**src/rtl/star.sv**
```systemverilog
// Row-wise softmax sequencer: streams each row of scores to the CAM-subtract array,
// tracks the row maximum as a one-hot vector, then steps through find-subtract and EXP/LUT phases.
module star #(
  parameter int INPUT_LEN = 4,
  parameter int N_INPUT   = 64,
  parameter int LUT_LEN   = 64
) (
  input  logic               clk,
  input  logic               reset,
  input  logic [7:0]         data,
  output logic               data_req,
  output logic [8:0]         data_addr,
  input  logic [LUT_LEN-1:0] i_xi_MV,
  output logic               CAMSUB_req,
  output logic [7:0]         xi,
  output logic [LUT_LEN-1:0] o_xmax_MV,
  output logic [LUT_LEN-1:0] o_xi_MV,
  output logic               FindSub_req,
  input  logic [LUT_LEN-1:0] i_sub_MV,
  output logic               EXP_req,
  input  logic [31:0]        exp,
  input  logic [31:0]        Sum_exp,
  output logic [LUT_LEN-1:0] o_sub_MV,
  output logic               finish
);

  localparam int ROWS   = N_INPUT / INPUT_LEN;
  localparam int K_W    = $clog2(INPUT_LEN);
  localparam int ROW_W  = $clog2(ROWS + 1);
  localparam int ADDR_W = 9;
  localparam logic [K_W-1:0]   K_LAST   = K_W'(INPUT_LEN - 1);
  localparam logic [ROW_W-1:0] ROW_LAST = ROW_W'(ROWS);

  typedef enum logic [2:0] {
    S_IDLE, S_CAMSUB, S_CAMWAIT, S_FINDSUB, S_EXP, S_EXPWAIT, S_DONE
  } state_t;

  state_t              state, state_n;
  logic [K_W-1:0]      k, k_n;
  logic [ROW_W-1:0]    row, row_n;
  logic [ADDR_W-1:0]   addr_n;
  logic [7:0]          xi_hold;
  logic [LUT_LEN-1:0]  acc;
  logic                new_row;
  logic                xi_take;
  logic [63:0]         unused_obs;

  function automatic logic is_onehot(input logic [LUT_LEN-1:0] v);
    return (v != '0) && ((v & (v - 1'b1)) == '0);
  endfunction

  function automatic logic [LUT_LEN-1:0] msb_onehot(input logic [LUT_LEN-1:0] v);
    logic [LUT_LEN-1:0] r;
    r = '0;
    for (int i = 0; i < LUT_LEN; i++) begin
      if (v[i]) begin
        r    = '0;
        r[i] = 1'b1;
      end
    end
    return r;
  endfunction

  // The LUT consumes exp/Sum_exp directly; this block only observes them.
  assign unused_obs = {exp, Sum_exp};

  always_comb begin
    state_n = state;
    k_n     = k;
    row_n   = row;
    case (state)
      S_IDLE: begin
        state_n = S_CAMSUB;
        k_n     = '0;
      end
      S_CAMSUB: begin
        if (k == K_LAST) begin
          state_n = S_CAMWAIT;
          k_n     = '0;
        end else begin
          k_n = k + 1'b1;
        end
      end
      S_CAMWAIT: state_n = S_FINDSUB;
      S_FINDSUB: begin
        if (k == K_LAST) begin
          state_n = S_EXP;
          k_n     = '0;
        end else begin
          k_n = k + 1'b1;
        end
      end
      S_EXP: begin
        if (k == K_LAST) begin
          state_n = S_EXPWAIT;
          k_n     = '0;
        end else begin
          k_n = k + 1'b1;
        end
      end
      S_EXPWAIT: begin
        row_n   = row + 1'b1;
        state_n = (row_n == ROW_LAST) ? S_DONE : S_CAMSUB;
      end
      S_DONE:  state_n = S_DONE;
      default: state_n = S_IDLE;
    endcase
    addr_n = (state_n == S_CAMSUB) ? ADDR_W'(int'(row_n) * INPUT_LEN + int'(k_n)) : '0;
  end

  // Control stage: state, counters and request decodes registered from next state
  always_ff @(posedge clk or negedge reset) begin
    if (!reset) begin
      state       <= S_IDLE;
      k           <= '0;
      row         <= '0;
      data_req    <= 1'b0;
      CAMSUB_req  <= 1'b0;
      FindSub_req <= 1'b0;
      EXP_req     <= 1'b0;
      finish      <= 1'b0;
      data_addr   <= '0;
    end else begin
      state       <= state_n;
      k           <= k_n;
      row         <= row_n;
      data_req    <= (state_n == S_CAMSUB);
      CAMSUB_req  <= (state_n == S_CAMSUB);
      FindSub_req <= (state_n == S_FINDSUB);
      EXP_req     <= (state_n == S_EXP);
      finish      <= (state_n == S_DONE);
      data_addr   <= addr_n;
    end
  end

  assign new_row = (state_n == S_CAMSUB) && (state != S_CAMSUB);
  assign xi_take = ((state == S_CAMSUB) || (state == S_CAMWAIT)) && is_onehot(i_xi_MV);

  // xi follows the buffer live while streaming and freezes on the last score afterwards
  assign xi = CAMSUB_req ? data : xi_hold;

  // Match-vector stage: xi/max capture during CAM phases, sub vector during EXP phases
  always_ff @(posedge clk or negedge reset) begin
    if (!reset) begin
      xi_hold   <= '0;
      acc       <= '0;
      o_xmax_MV <= '0;
      o_xi_MV   <= '0;
      o_sub_MV  <= '0;
    end else begin
      if (state == S_CAMSUB) begin
        xi_hold <= data;
      end
      if (new_row) begin
        acc       <= '0;
        o_xmax_MV <= '0;
      end else if (xi_take) begin
        o_xi_MV   <= i_xi_MV;
        acc       <= acc | i_xi_MV;
        o_xmax_MV <= msb_onehot(acc | i_xi_MV);
      end
      if ((state == S_EXP) || (state == S_EXPWAIT)) begin
        o_sub_MV <= is_onehot(i_sub_MV) ? i_sub_MV : '0;
      end else begin
        o_sub_MV <= '0;
      end
    end
  end

endmodule

```
**config.mk**
```make
export PLATFORM = ihp-sg13g2
export DESIGN_NAME = star
export DESIGN_NICKNAME = d
export VERILOG_FILES = /design/src/rtl/star.sv
export SDC_FILE = /design/constraint.sdc
export NUM_CORES = 1
export LEC_CHECK = 0
export ABC_AREA = 1
export BUFFER_PORTS_ARGS = -buffer_cell sg13g2_buf_2
export CAP_MARGIN = 15
export CORE_AREA = 20 20 243 246
export CTS_BUF_LIST = sg13g2_buf_16
export DETAILED_ROUTE_END_ITERATION = 16
export DIE_AREA = 0 0 263 266
export PLACE_DENSITY = 0.87
export SLEW_MARGIN = 10
export SYNTH_ARGS = -nofsm -noshare
export SYNTH_HDL_FRONTEND = slang
export SYNTH_SLANG_ARGS = --single-unit
```
**constraint.sdc**
```tcl
create_clock -name clk -period 5.5 [get_ports clk]
set_clock_uncertainty 0.05 [all_clocks]
set_input_delay 1.1 -clock clk [delete_from_list [all_inputs] [get_ports clk]]
set_output_delay 1.1 -clock clk [all_outputs]
set_load 0.02 [all_outputs]
```
==> results.yml, run 1 <==
status:
  status: "completed"
clock_network:
  post_cts.resized_instances: 0
  tritoncts: "built"
  numClockSinks: 284
  tritoncts.num_buffers: 45
  holdBufCountCts: 0
  buffers_from_clock_root_to_sink_at_most: 3
  post_cts.repair.setup_buffers: 0
  clk_latency_ns: 0.26
  clock-root-buffer: "sg13g2_buf_16"
  path_clk_slew_ns: 0.02
  htree_num_levels: 3
worst_setup_path:
  path_class: "primary input to register"
  critical_path.startpoint_type: "primary input"
  timing.critical_path.arrival_ns: 4.44
  rr_startpoint: "state[0]"
  timing.critical_path.fanout_max: 8
  reg2reg_to: "o_xmax_MV[56]"
  regToRegSetupSlack_ns: 2.35
  rr_worst_depth: 25
  critPathRequiredTime_ns: 5.59
  timing.critical_path.to_type: "register"
detailed_routing:
  antenna_violating_nets_post_route: 0
  post_route_wl_mm: 77.2
  drt_first_pass_iters: 5
  viasPerCell: 6.46
  via_count: 16600
  first_iter_violations: 1250
  routed_wire_length_per_instance_um: 30.0
  remaining_drc_errors: 0
sta:
  period_minus_slack_ns: 4.35
  setup_total_negative_slack_ns: 0
  timing.slew.headroom: 0.816
  finalSetupViolCount: 0
  drv_fanout: 0
  worstMarginPinSlew_ns: 0.462
  fmax_achieved_ghz: 0.230
  period_share: 0.791
  rsz0062_at_grt: "false"
  number_of_hold_violations_in_the_final_report: 0
  slew_violations: 0
floorplanning:
  floorplan.die.height_um: 266
  well_tap_cells: 0
  start_util: 0.583
  die-width_um: 263
  design.portCount: 416
  design.die.area_um2: 70000
  placement_rows: 59
  floorplan_core_area_um2: 49700
final_layout:
  number_of_diodes: 0
  layout-drive-gt1-share: 0.175
  final_cell_mix: "sg13g2_nand2_1, sg13g2_buf_2, sg13g2_nor2_1"
  final_util: 0.688
  final_common_cell: "sg13g2_nand2_1"
  fin_nets: 2772
  flow.area_growth_from_synthesis_pct: 18.0
  final_design_area_no_fill_um2: 34200
synthesis:
  yosysUniqueCellTypes: 32
  yosys_register_bits: 284
  synthCells: 2119
  postSynthAreaPerCell_um2: 13.7
  synth_sequential_area_ratio: 0.480
  post_synth_instance_area_um2: 29000
  ys.warnings.count: 1
worst_hold_path:
  hold_end: "o_xi_MV[19]"
  path_category_of_the_worst_min_delay_check: "register to register"
  worstHoldPathCells: 2
  timing.hold.worst.start: "o_xi_MV[19]"
grt:
  grt_pass1_wl_mm: 115
  grt_pass1_vias: 16100
  number_of_antenna_violations_at_the_first_check_in_global_routing: 0
  grt.total_usage: 0.142
  grt_start_max_net_pins: 9
  gr-total-overflow: 0
place:
  post_dp_cell_area_um2: 32000
  numPortBuffers: 349
  place_hpwl_mm: 62.9
  replace_congestion: 0.652
pwr:
  power.density_nw_per_um2: 144
  power_leakage_nw: 1180
  power.ir.vdd_worst_mv: 6.37
  total_power_mw: 4.94
job:
  maxCapViolCount: 0
[power by group]
part / switching [mW] / total, mW / internal (mW)
clock: 0.634 / 1.93 / 1.30
sequential: 0.00110 / 2.79 / 2.79
combinational: 0.153 / 0.216 / 0.0621
total: 0.788 / 4.94 / 4.15
[cell families (layout without fill, tap and decap cells)]
| family | after synthesis | in the layout | synth area share |
|---|---|---|---|
| other cells | 1 | 2 | 0.000250 |
| xor+xnor | 5 | 5 | 0.00250 |
| compound gates | 147 | 147 | 0.0471 |
| buf+inv | 376 | 829 | 0.0982 |
| flops | 284 | 284 | 0.480 |
| simple gates | 1306 | 1306 | 0.372 |
[per-stage QoR]
stage	setup WS (ns)	hold slack (ns)	cells
2_1_floorplan	2.33	0.218	2120
3_3_place_gp	1.06	0.228	2523
3_5_place_dp	0.950	0.230	2523
4_1_cts	1.21	0.238	2573
5_1_grt	0.828	0.247	2573
6_report	1.15	0.234	2573
[registers in the layout, summed over array words and instances, names as in the netlist]
name,cells
EXP_req,1
CAMSUB_req,1
o_xmax_MV,64
row,5
k,2
state,3
FindSub_req,1
xi_hold,8
acc,63
data_addr,7
o_sub_MV,64
finish,1
o_xi_MV,64
[final cells by class]
class	instances	area, um^2
Fill cell	2364	15500
Multi-Input combinational cell	1458	12200
Clock buffer	49	2220
Clock inverter	1	10.9
Tie cell	2	14.5
Timing Repair Buffer	517	4390
Inverter	262	1440
Sequential cell	284	13900
[critical path, cell delays in order]
cell and delay (ns):
sg13g2_buf_2 0.08, sg13g2_inv_1 0.09, sg13g2_nand4_1 0.24, sg13g2_nor3_2 0.15, sg13g2_nand4_1 0.21, sg13g2_nor3_2 0.29, sg13g2_nand2_2 0.13, sg13g2_nor2b_2 0.11
sg13g2_nand2_2 0.11, sg13g2_inv_2 0.06, sg13g2_nand2_2 0.06, sg13g2_inv_1 0.06, sg13g2_a21oi_1 0.06, sg13g2_nor2_1 0.09, sg13g2_nand2_1 0.10, sg13g2_nor3_1 0.13
sg13g2_nand3_1 0.33, sg13g2_buf_2 0.22, sg13g2_buf_2 0.13, sg13g2_buf_1 0.13, sg13g2_buf_1 0.14, sg13g2_buf_1 0.13, sg13g2_buf_1 0.15, sg13g2_nand3_1 0.07
sg13g2_nand2_1 0.07
[routing by layer]
metal / routed length, um / GRT usage
Metal2: 36400 / 0.355
Metal3: 33800 / 0.219
Metal4: 6470 / 0.00983
Metal5: 531 / 0.00113
[Yosys cell counts, drive strengths merged]
| library cell | number | area (um^2) |
|---|---|---|
| nor2b | 27 | 252 |
| nor2 | 340 | 2580 |
| nand3 | 265 | 2400 |
| dlygate4sd2 | 4 | 58.1 |
| tielo | 1 | 7.26 |
| buf | 110 | 1350 |
| or2 | 3 | 27.2 |
| inv | 262 | 1440 |
| nand2 | 458 | 3330 |
| nor4 | 45 | 490 |
| nand3b | 7 | 88.9 |
| nand4 | 46 | 501 |
| and2 | 4 | 36.3 |
| nand2b | 19 | 178 |
| nor3 | 90 | 853 |
| o21ai | 96 | 871 |
| a21oi | 38 | 345 |
| xnor2 | 4 | 58.1 |
| a22oi | 8 | 86.8 |
| and3 | 2 | 25.4 |
| xor2 | 1 | 14.5 |
| dfrbpq | 284 | 13900 |
| a21o | 5 | 63.5 |
[worst max-delay path by stage]
stage,from,end,slack (ns),cells past startpoint
6_report,i_xi_MV[2],o_xmax_MV[56],1.15,25
5_1_grt,i_xi_MV[2],o_xmax_MV[56],0.83,25
4_1_cts,i_xi_MV[2],o_xmax_MV[56],1.21,25
3_5_place_dp,i_xi_MV[2],o_xmax_MV[56],0.95,25
3_3_place_gp,i_xi_MV[2],o_xmax_MV[55],1.06,25
2_1_floorplan,i_sub_MV[3],o_sub_MV[43],2.33,21
No activity file was read; power rests on OpenSTA's default activity.
==> run 2: changes to the inputs <==
--- a/config.mk
+++ b/config.mk
@@ -8,11 +8,11 @@
 export ABC_AREA = 1
 export BUFFER_PORTS_ARGS = -buffer_cell sg13g2_buf_2
 export CAP_MARGIN = 15
-export CORE_AREA = 20 20 243 246
+export CORE_AREA = 20 20 262 265
 export CTS_BUF_LIST = sg13g2_buf_16
 export DETAILED_ROUTE_END_ITERATION = 16
-export DIE_AREA = 0 0 263 266
-export PLACE_DENSITY = 0.87
+export DIE_AREA = 0 0 282 285
+export PLACE_DENSITY = 0.78
 export SLEW_MARGIN = 10
 export SYNTH_ARGS = -nofsm -noshare
 export SYNTH_HDL_FRONTEND = slang
==> constraint.sdc (replaced) <==
create_clock -name clk -period 3.5 [get_ports clk]
set_clock_uncertainty 0.05 [all_clocks]
set_input_delay 0.7 -clock clk [delete_from_list [all_inputs] [get_ports clk]]
set_output_delay 0.7 -clock clk [all_outputs]
set_load 0.02 [all_outputs]
==> results.yml, run 2 (same netlist as run 1, synthesis figures left out) <==
status:
  status: "completed"
floorplanning:
  floorplan_core_area_um2: 58400
  well_tap_cells: 0
  placement_rows: 64
  die-width_um: 282
  start_util: 0.496
  design.die.area_um2: 80400
  floorplan.die.height_um: 285
  design.portCount: 416
sta:
  setup_total_negative_slack_ns: 0
  number_of_hold_violations_in_the_final_report: 0
  period_minus_slack_ns: 3.20
  fmax_achieved_ghz: 0.313
  worstMarginPinSlew_ns: 0.500
  rsz0062_at_grt: "false"
  finalWorstSetupSlack_ns: 0.303
  period_share: 0.913
  drv_fanout: 0
  timing.slew.headroom: 0.801
  finalSetupViolCount: 0
  slew_violations: 0
grt:
  grt_start_max_net_pins: 9
  grt_pass1_vias: 16200
  number_of_antenna_violations_at_the_first_check_in_global_routing: 0
  grt_pass1_wl_mm: 117
  gr-total-overflow: 0
  grt.total_usage: 0.125
pwr:
  combPwrFrac: 0.044
  total_power_mw: 7.78
  power_leakage_nw: 1670
  power_frac_clock: 0.392
  sw_frac_of_total: 0.162
  seq_power_share: 0.564
  cellInternalPower_mw: 6.52
  power.ir.vdd_worst_mv: 4.74
  net-switching-power_mw: 1.26
  power.density_nw_per_um2: 224
detailed_routing:
  antenna_violating_nets_post_route: 0
  routed_wire_length_per_instance_um: 30.0
  drt_first_pass_iters: 5
  viasPerCell: 6.23
  post_route_wl_mm: 78.1
  remaining_drc_errors: 0
  via_count: 16200
  first_iter_violations: 1122
job:
  maxCapViolCount: 0
final_layout:
  final_cell_mix: "sg13g2_nand2_1, sg13g2_buf_2, sg13g2_nor2_1"
  final_design_area_no_fill_um2: 34700
  number_of_diodes: 0
  instances_no_fill: 2605
  final_common_cell: "sg13g2_nand2_1"
  fin_nets: 2804
  reg.largest.list: "o_sub_MV x64, o_xi_MV x64, o_xmax_MV x64"
  flow.area_growth_from_synthesis_pct: 19.6
  layout-drive-gt1-share: 0.183
place:
  replace_congestion: 0.636
  place_hpwl_mm: 64.6
  numPortBuffers: 349
  post-place-cells: 2555
  pre_cts_slack_ns: 0.0839
  post_dp_cell_area_um2: 32400
clock_network:
  numClockSinks: 284
  clk_latency_ns: 0.27
  clock-root-buffer: "sg13g2_buf_16"
  htree_num_levels: 3
  tritoncts: "built"
  tritoncts.num_buffers: 45
  holdBufCountCts: 0
  buffers_from_clock_root_to_sink_at_most: 3
  post_cts.resized_instances: 0
  path_clk_slew_ns: 0.02
  post_cts.repair.setup_buffers: 0
worst_setup_path:
  timing.critical_path.arrival_ns: 3.28
  timing.critical_path.to_type: "register"
  critical_path.startpoint_type: "primary input"
  critPathRequiredTime_ns: 3.58
  path_class: "primary input to register"
  timing.critical_path.fanout_max: 8
worst_hold_path:
  path_category_of_the_worst_min_delay_check: "register to register"
-- run 2: changes by cell type in the layout (fill, tap and decap cells not counted) --
cell,before,now
sg13g2_buf_1,165,168
sg13g2_buf_2,352,364
sg13g2_buf_4,0,7
sg13g2_buf_8,0,10
-- run 2: worst paths after layout --
path,from,end,slack [ns],cells past startpoint
worst max-delay path,i_xi_MV[2],o_xi_MV[24],0.30,20
worst min-delay path,o_xi_MV[15],o_xi_MV[15],0.24,2
worst max register to register,state[0],o_xi_MV[24],0.78,22
worst min register to register,o_xi_MV[15],o_xi_MV[15],0.24,2
max in group asynchronous,reset,o_sub_MV[16],1.75,5
min in group asynchronous,reset,o_xi_MV[60],0.80,2
-- run 2: critical path: stages --
cell and delay [ns]:
sg13g2_buf_2 0.08, sg13g2_inv_1 0.08, sg13g2_nand4_1 0.20, sg13g2_nor3_2 0.13
sg13g2_nand3_1 0.11, sg13g2_nor2b_1 0.09, sg13g2_nand3_1 0.18, sg13g2_nor3_1 0.24
sg13g2_nand3_1 0.15, sg13g2_nand2_1 0.06, sg13g2_nand3_1 0.09, sg13g2_nor2b_1 0.09
sg13g2_nand3_1 0.10, sg13g2_nor3_1 0.13, sg13g2_nand3_1 0.15, sg13g2_buf_1 0.14
sg13g2_buf_1 0.15, sg13g2_buf_1 0.13, sg13g2_buf_1 0.14, sg13g2_o21ai_1 0.11
-- run 2: area by class of cell --
class	count	area, um^2
sequential	284	13900
tie	2	14.5
multi-input combinational	1458	12200
clock buffer	49	2220
timing repair buffer	549	4860
clock inverter	1	10.9
inverter	262	1440
fill	3192	23700
-- run 2: power by group through the flow --
stage | Sequential [mW] | Combinational, mW | Clock [mW]
floorplan | 4.43 | 0.136 | 0
global placement | 4.42 | 0.324 | 0
detailed placement | 4.42 | 0.331 | 0
CTS | 4.39 | 0.333 | 3.06
global route | 4.39 | 0.372 | 3.18
finish | 4.39 | 0.342 | 3.05
-- run 2: per-layer routing --
| layer | track usage | vias up | routed length [um] |
|---|---|---|---|
| Metal1 | - | 8000 | - |
| Metal2 | 0.305 | 7487 | 38100 |
| Metal3 | 0.198 | 718 | 35000 |
| Metal4 | 0.00849 | 22 | 4830 |
| Metal5 | 0.000425 | - | 216 |
-- run 2: through the flow --
step	utilization	hold slack [ns]
2_1_floorplan	-	0.218
3_3_place_gp	0.555	0.228
3_5_place_dp	0.555	0.232
4_1_cts	0.593	0.240
5_1_grt	0.593	0.250
6_report	0.593	0.240
==> run 3: changes to the inputs <==
--- a/config.mk
+++ b/config.mk
@@ -8,11 +8,12 @@
 export ABC_AREA = 1
 export BUFFER_PORTS_ARGS = -buffer_cell sg13g2_buf_2
 export CAP_MARGIN = 15
-export CORE_AREA = 20 20 262 265
+export CORE_AREA = 20 20 243 246
 export CTS_BUF_LIST = sg13g2_buf_16
 export DETAILED_ROUTE_END_ITERATION = 16
-export DIE_AREA = 0 0 282 285
-export PLACE_DENSITY = 0.78
+export DIE_AREA = 0 0 263 266
+export PLACE_DENSITY = 0.87
+export RECOVER_POWER = 50
 export SLEW_MARGIN = 10
 export SYNTH_ARGS = -nofsm -noshare
 export SYNTH_HDL_FRONTEND = slang
==> constraint.sdc (replaced) <==
create_clock -name clk -period 4.2 [get_ports clk]
set_clock_uncertainty 0.05 [all_clocks]
set_input_delay 0.84 -clock clk [delete_from_list [all_inputs] [get_ports clk]]
set_output_delay 0.84 -clock clk [all_outputs]
set_load 0.02 [all_outputs]
==> results.yml, run 3 (same netlist as run 1, synthesis figures left out) <==
status:
  status: "completed"
final_layout:
  fin_nets: 2792
  reg.largest.list: "o_sub_MV x64, o_xi_MV x64, o_xmax_MV x64"
  multi_input_comb_area_um2: 12200
  flow.area_growth_from_synthesis_pct: 17.2
  final_common_cell: "sg13g2_nand2_1"
  layout.area.seq_um2: 13900
  layout.filler_cells: 2445
  layout-drive-gt1-share: 0.0949
  number_of_diodes: 0
  final_design_area_no_fill_um2: 34000
  instances_no_fill: 2593
  final_cell_mix: "sg13g2_nand2_1, sg13g2_buf_1, sg13g2_nor2_1"
detailed_routing:
  post_route_wl_mm: 77.1
  wl_metal2_mm: 35.9
  antenna_violating_nets_post_route: 0
  drt_first_pass_iters: 5
  via_count: 16600
  viasPerCell: 6.39
  metal3_wirelength_mm: 33.9
  remaining_drc_errors: 0
  metal4_length_mm: 6.78
  routed_wire_length_per_instance_um: 29.7
  first_iter_violations: 1384
worst_setup_path:
  path_class: "primary input to register"
  timing.critical_path.arrival_ns: 3.93
  critical_path.startpoint_type: "primary input"
  critPathRequiredTime_ns: 4.28
  timing.critical_path.fanout_max: 8
  rr_worst_depth: 22
  timing.critical_path.to_type: "register"
floorplanning:
  design.portCount: 416
  die-width_um: 263
  floorplan.die.height_um: 266
  floorplan_core_area_um2: 49700
  start_util: 0.583
  design.die.area_um2: 70000
  well_tap_cells: 0
  placement_rows: 59
worst_hold_path:
  path_category_of_the_worst_min_delay_check: "register to register"
  worstHoldPathCells: 2
grt:
  grt_pass1_vias: 16300
  grt_start_max_net_pins: 9
  gr-total-overflow: 0
  number_of_antenna_violations_at_the_first_check_in_global_routing: 0
  grt.total_usage: 0.142
  grt_pass1_wl_mm: 115
clock_network:
  path_clk_slew_ns: 0.02
  clock-root-buffer: "sg13g2_buf_16"
  holdBufCountCts: 0
  tritoncts: "built"
  post_cts.repair.setup_buffers: 0
  numClockSinks: 284
  clk_latency_ns: 0.26
  buffers_from_clock_root_to_sink_at_most: 3
  htree_num_levels: 3
  post_cts.resized_instances: 0
  tritoncts.num_buffers: 45
sta:
  period_minus_slack_ns: 3.85
  setup_total_negative_slack_ns: 0
  drv_fanout: 0
  fmax_achieved_ghz: 0.260
  rsz0062_at_grt: "false"
  timing.slew.headroom: 0.820
  finalSetupViolCount: 0
  number_of_hold_violations_in_the_final_report: 0
  timing.hold.ws_ns: 0.235
  period_share: 0.917
  slew_violations: 0
  worstMarginPinSlew_ns: 0.451
  finalWorstSetupSlack_ns: 0.347
place:
  replace_congestion: 0.643
  post-place-cells: 2543
  numPortBuffers: 349
  pre_cts_slack_ns: 0.247
  post_dp_cell_area_um2: 32100
  place_hpwl_mm: 62.9
pwr:
  power_leakage_nw: 1170
  power.ir.vdd_worst_mv: 5.31
  power.density_nw_per_um2: 191
job:
  maxCapViolCount: 0
[run 3: stage by stage]
step	power [mW]	utilization
2_1_floorplan	3.80	-
3_3_place_gp	3.95	0.646
3_5_place_dp	3.96	0.646
4_1_cts	6.47	0.691
5_1_grt	6.59	0.684
6_report	6.48	0.684
[run 3: cell type report]
type / instances / area share
Multi-Input combinational cell: 1458 / 0.359
Clock buffer: 49 / 0.0654
Sequential cell: 284 / 0.410
Tie cell: 2 / 0.000427
Inverter: 262 / 0.0422
Clock inverter: 1 / 0.000320
Timing Repair Buffer: 537 / 0.123
[run 3: where the power goes]
group	internal [mW]	total [mW]	switching (mW)
sequential	3.66	3.66	0.00129
clock	1.70	2.54	0.837
combinational	0.0815	0.283	0.202
[run 3: layer usage]
metal / global-route usage / part of all wire
Metal3: 0.219 / 0.44
Metal5: 0.00241 / 0.0076
Metal2: 0.349 / 0.47
Metal4: 0.0147 / 0.088
[run 3: path summary, 6_finish.rpt]
check / startpoint / endpoint / slack, ns
min: o_xi_MV[20] / o_xi_MV[20] / 0.24
min reg2reg: o_xi_MV[20] / o_xi_MV[20] / 0.24
max reg2reg: state[0] / o_xi_MV[60] / 1.31
max: i_sub_MV[0] / o_sub_MV[63] / 0.35
min in group asynchronous: reset / xi_hold[5] / 0.91
max in group asynchronous: reset / o_xi_MV[55] / 2.11
[run 3: critical path, cell delays in order]
cell             delay (ns)
sg13g2_buf_2           0.07
sg13g2_nor2_2          0.09
sg13g2_nand4_1         0.25
sg13g2_nor3_2          0.16
sg13g2_nand4_1         0.21
sg13g2_nor3_1          0.21
sg13g2_nand2_1         0.15
sg13g2_nor2b_2         0.18
sg13g2_nand2b_2        0.10
sg13g2_nor2b_1         0.21
sg13g2_nand2b_1        0.20
sg13g2_nor2b_1         0.11
sg13g2_a21o_1          0.14
sg13g2_nand3_1         0.07
sg13g2_nor3_1          0.13
sg13g2_nand3_1         0.34
sg13g2_buf_2           0.22
sg13g2_buf_2           0.15
sg13g2_nor2_1          0.09
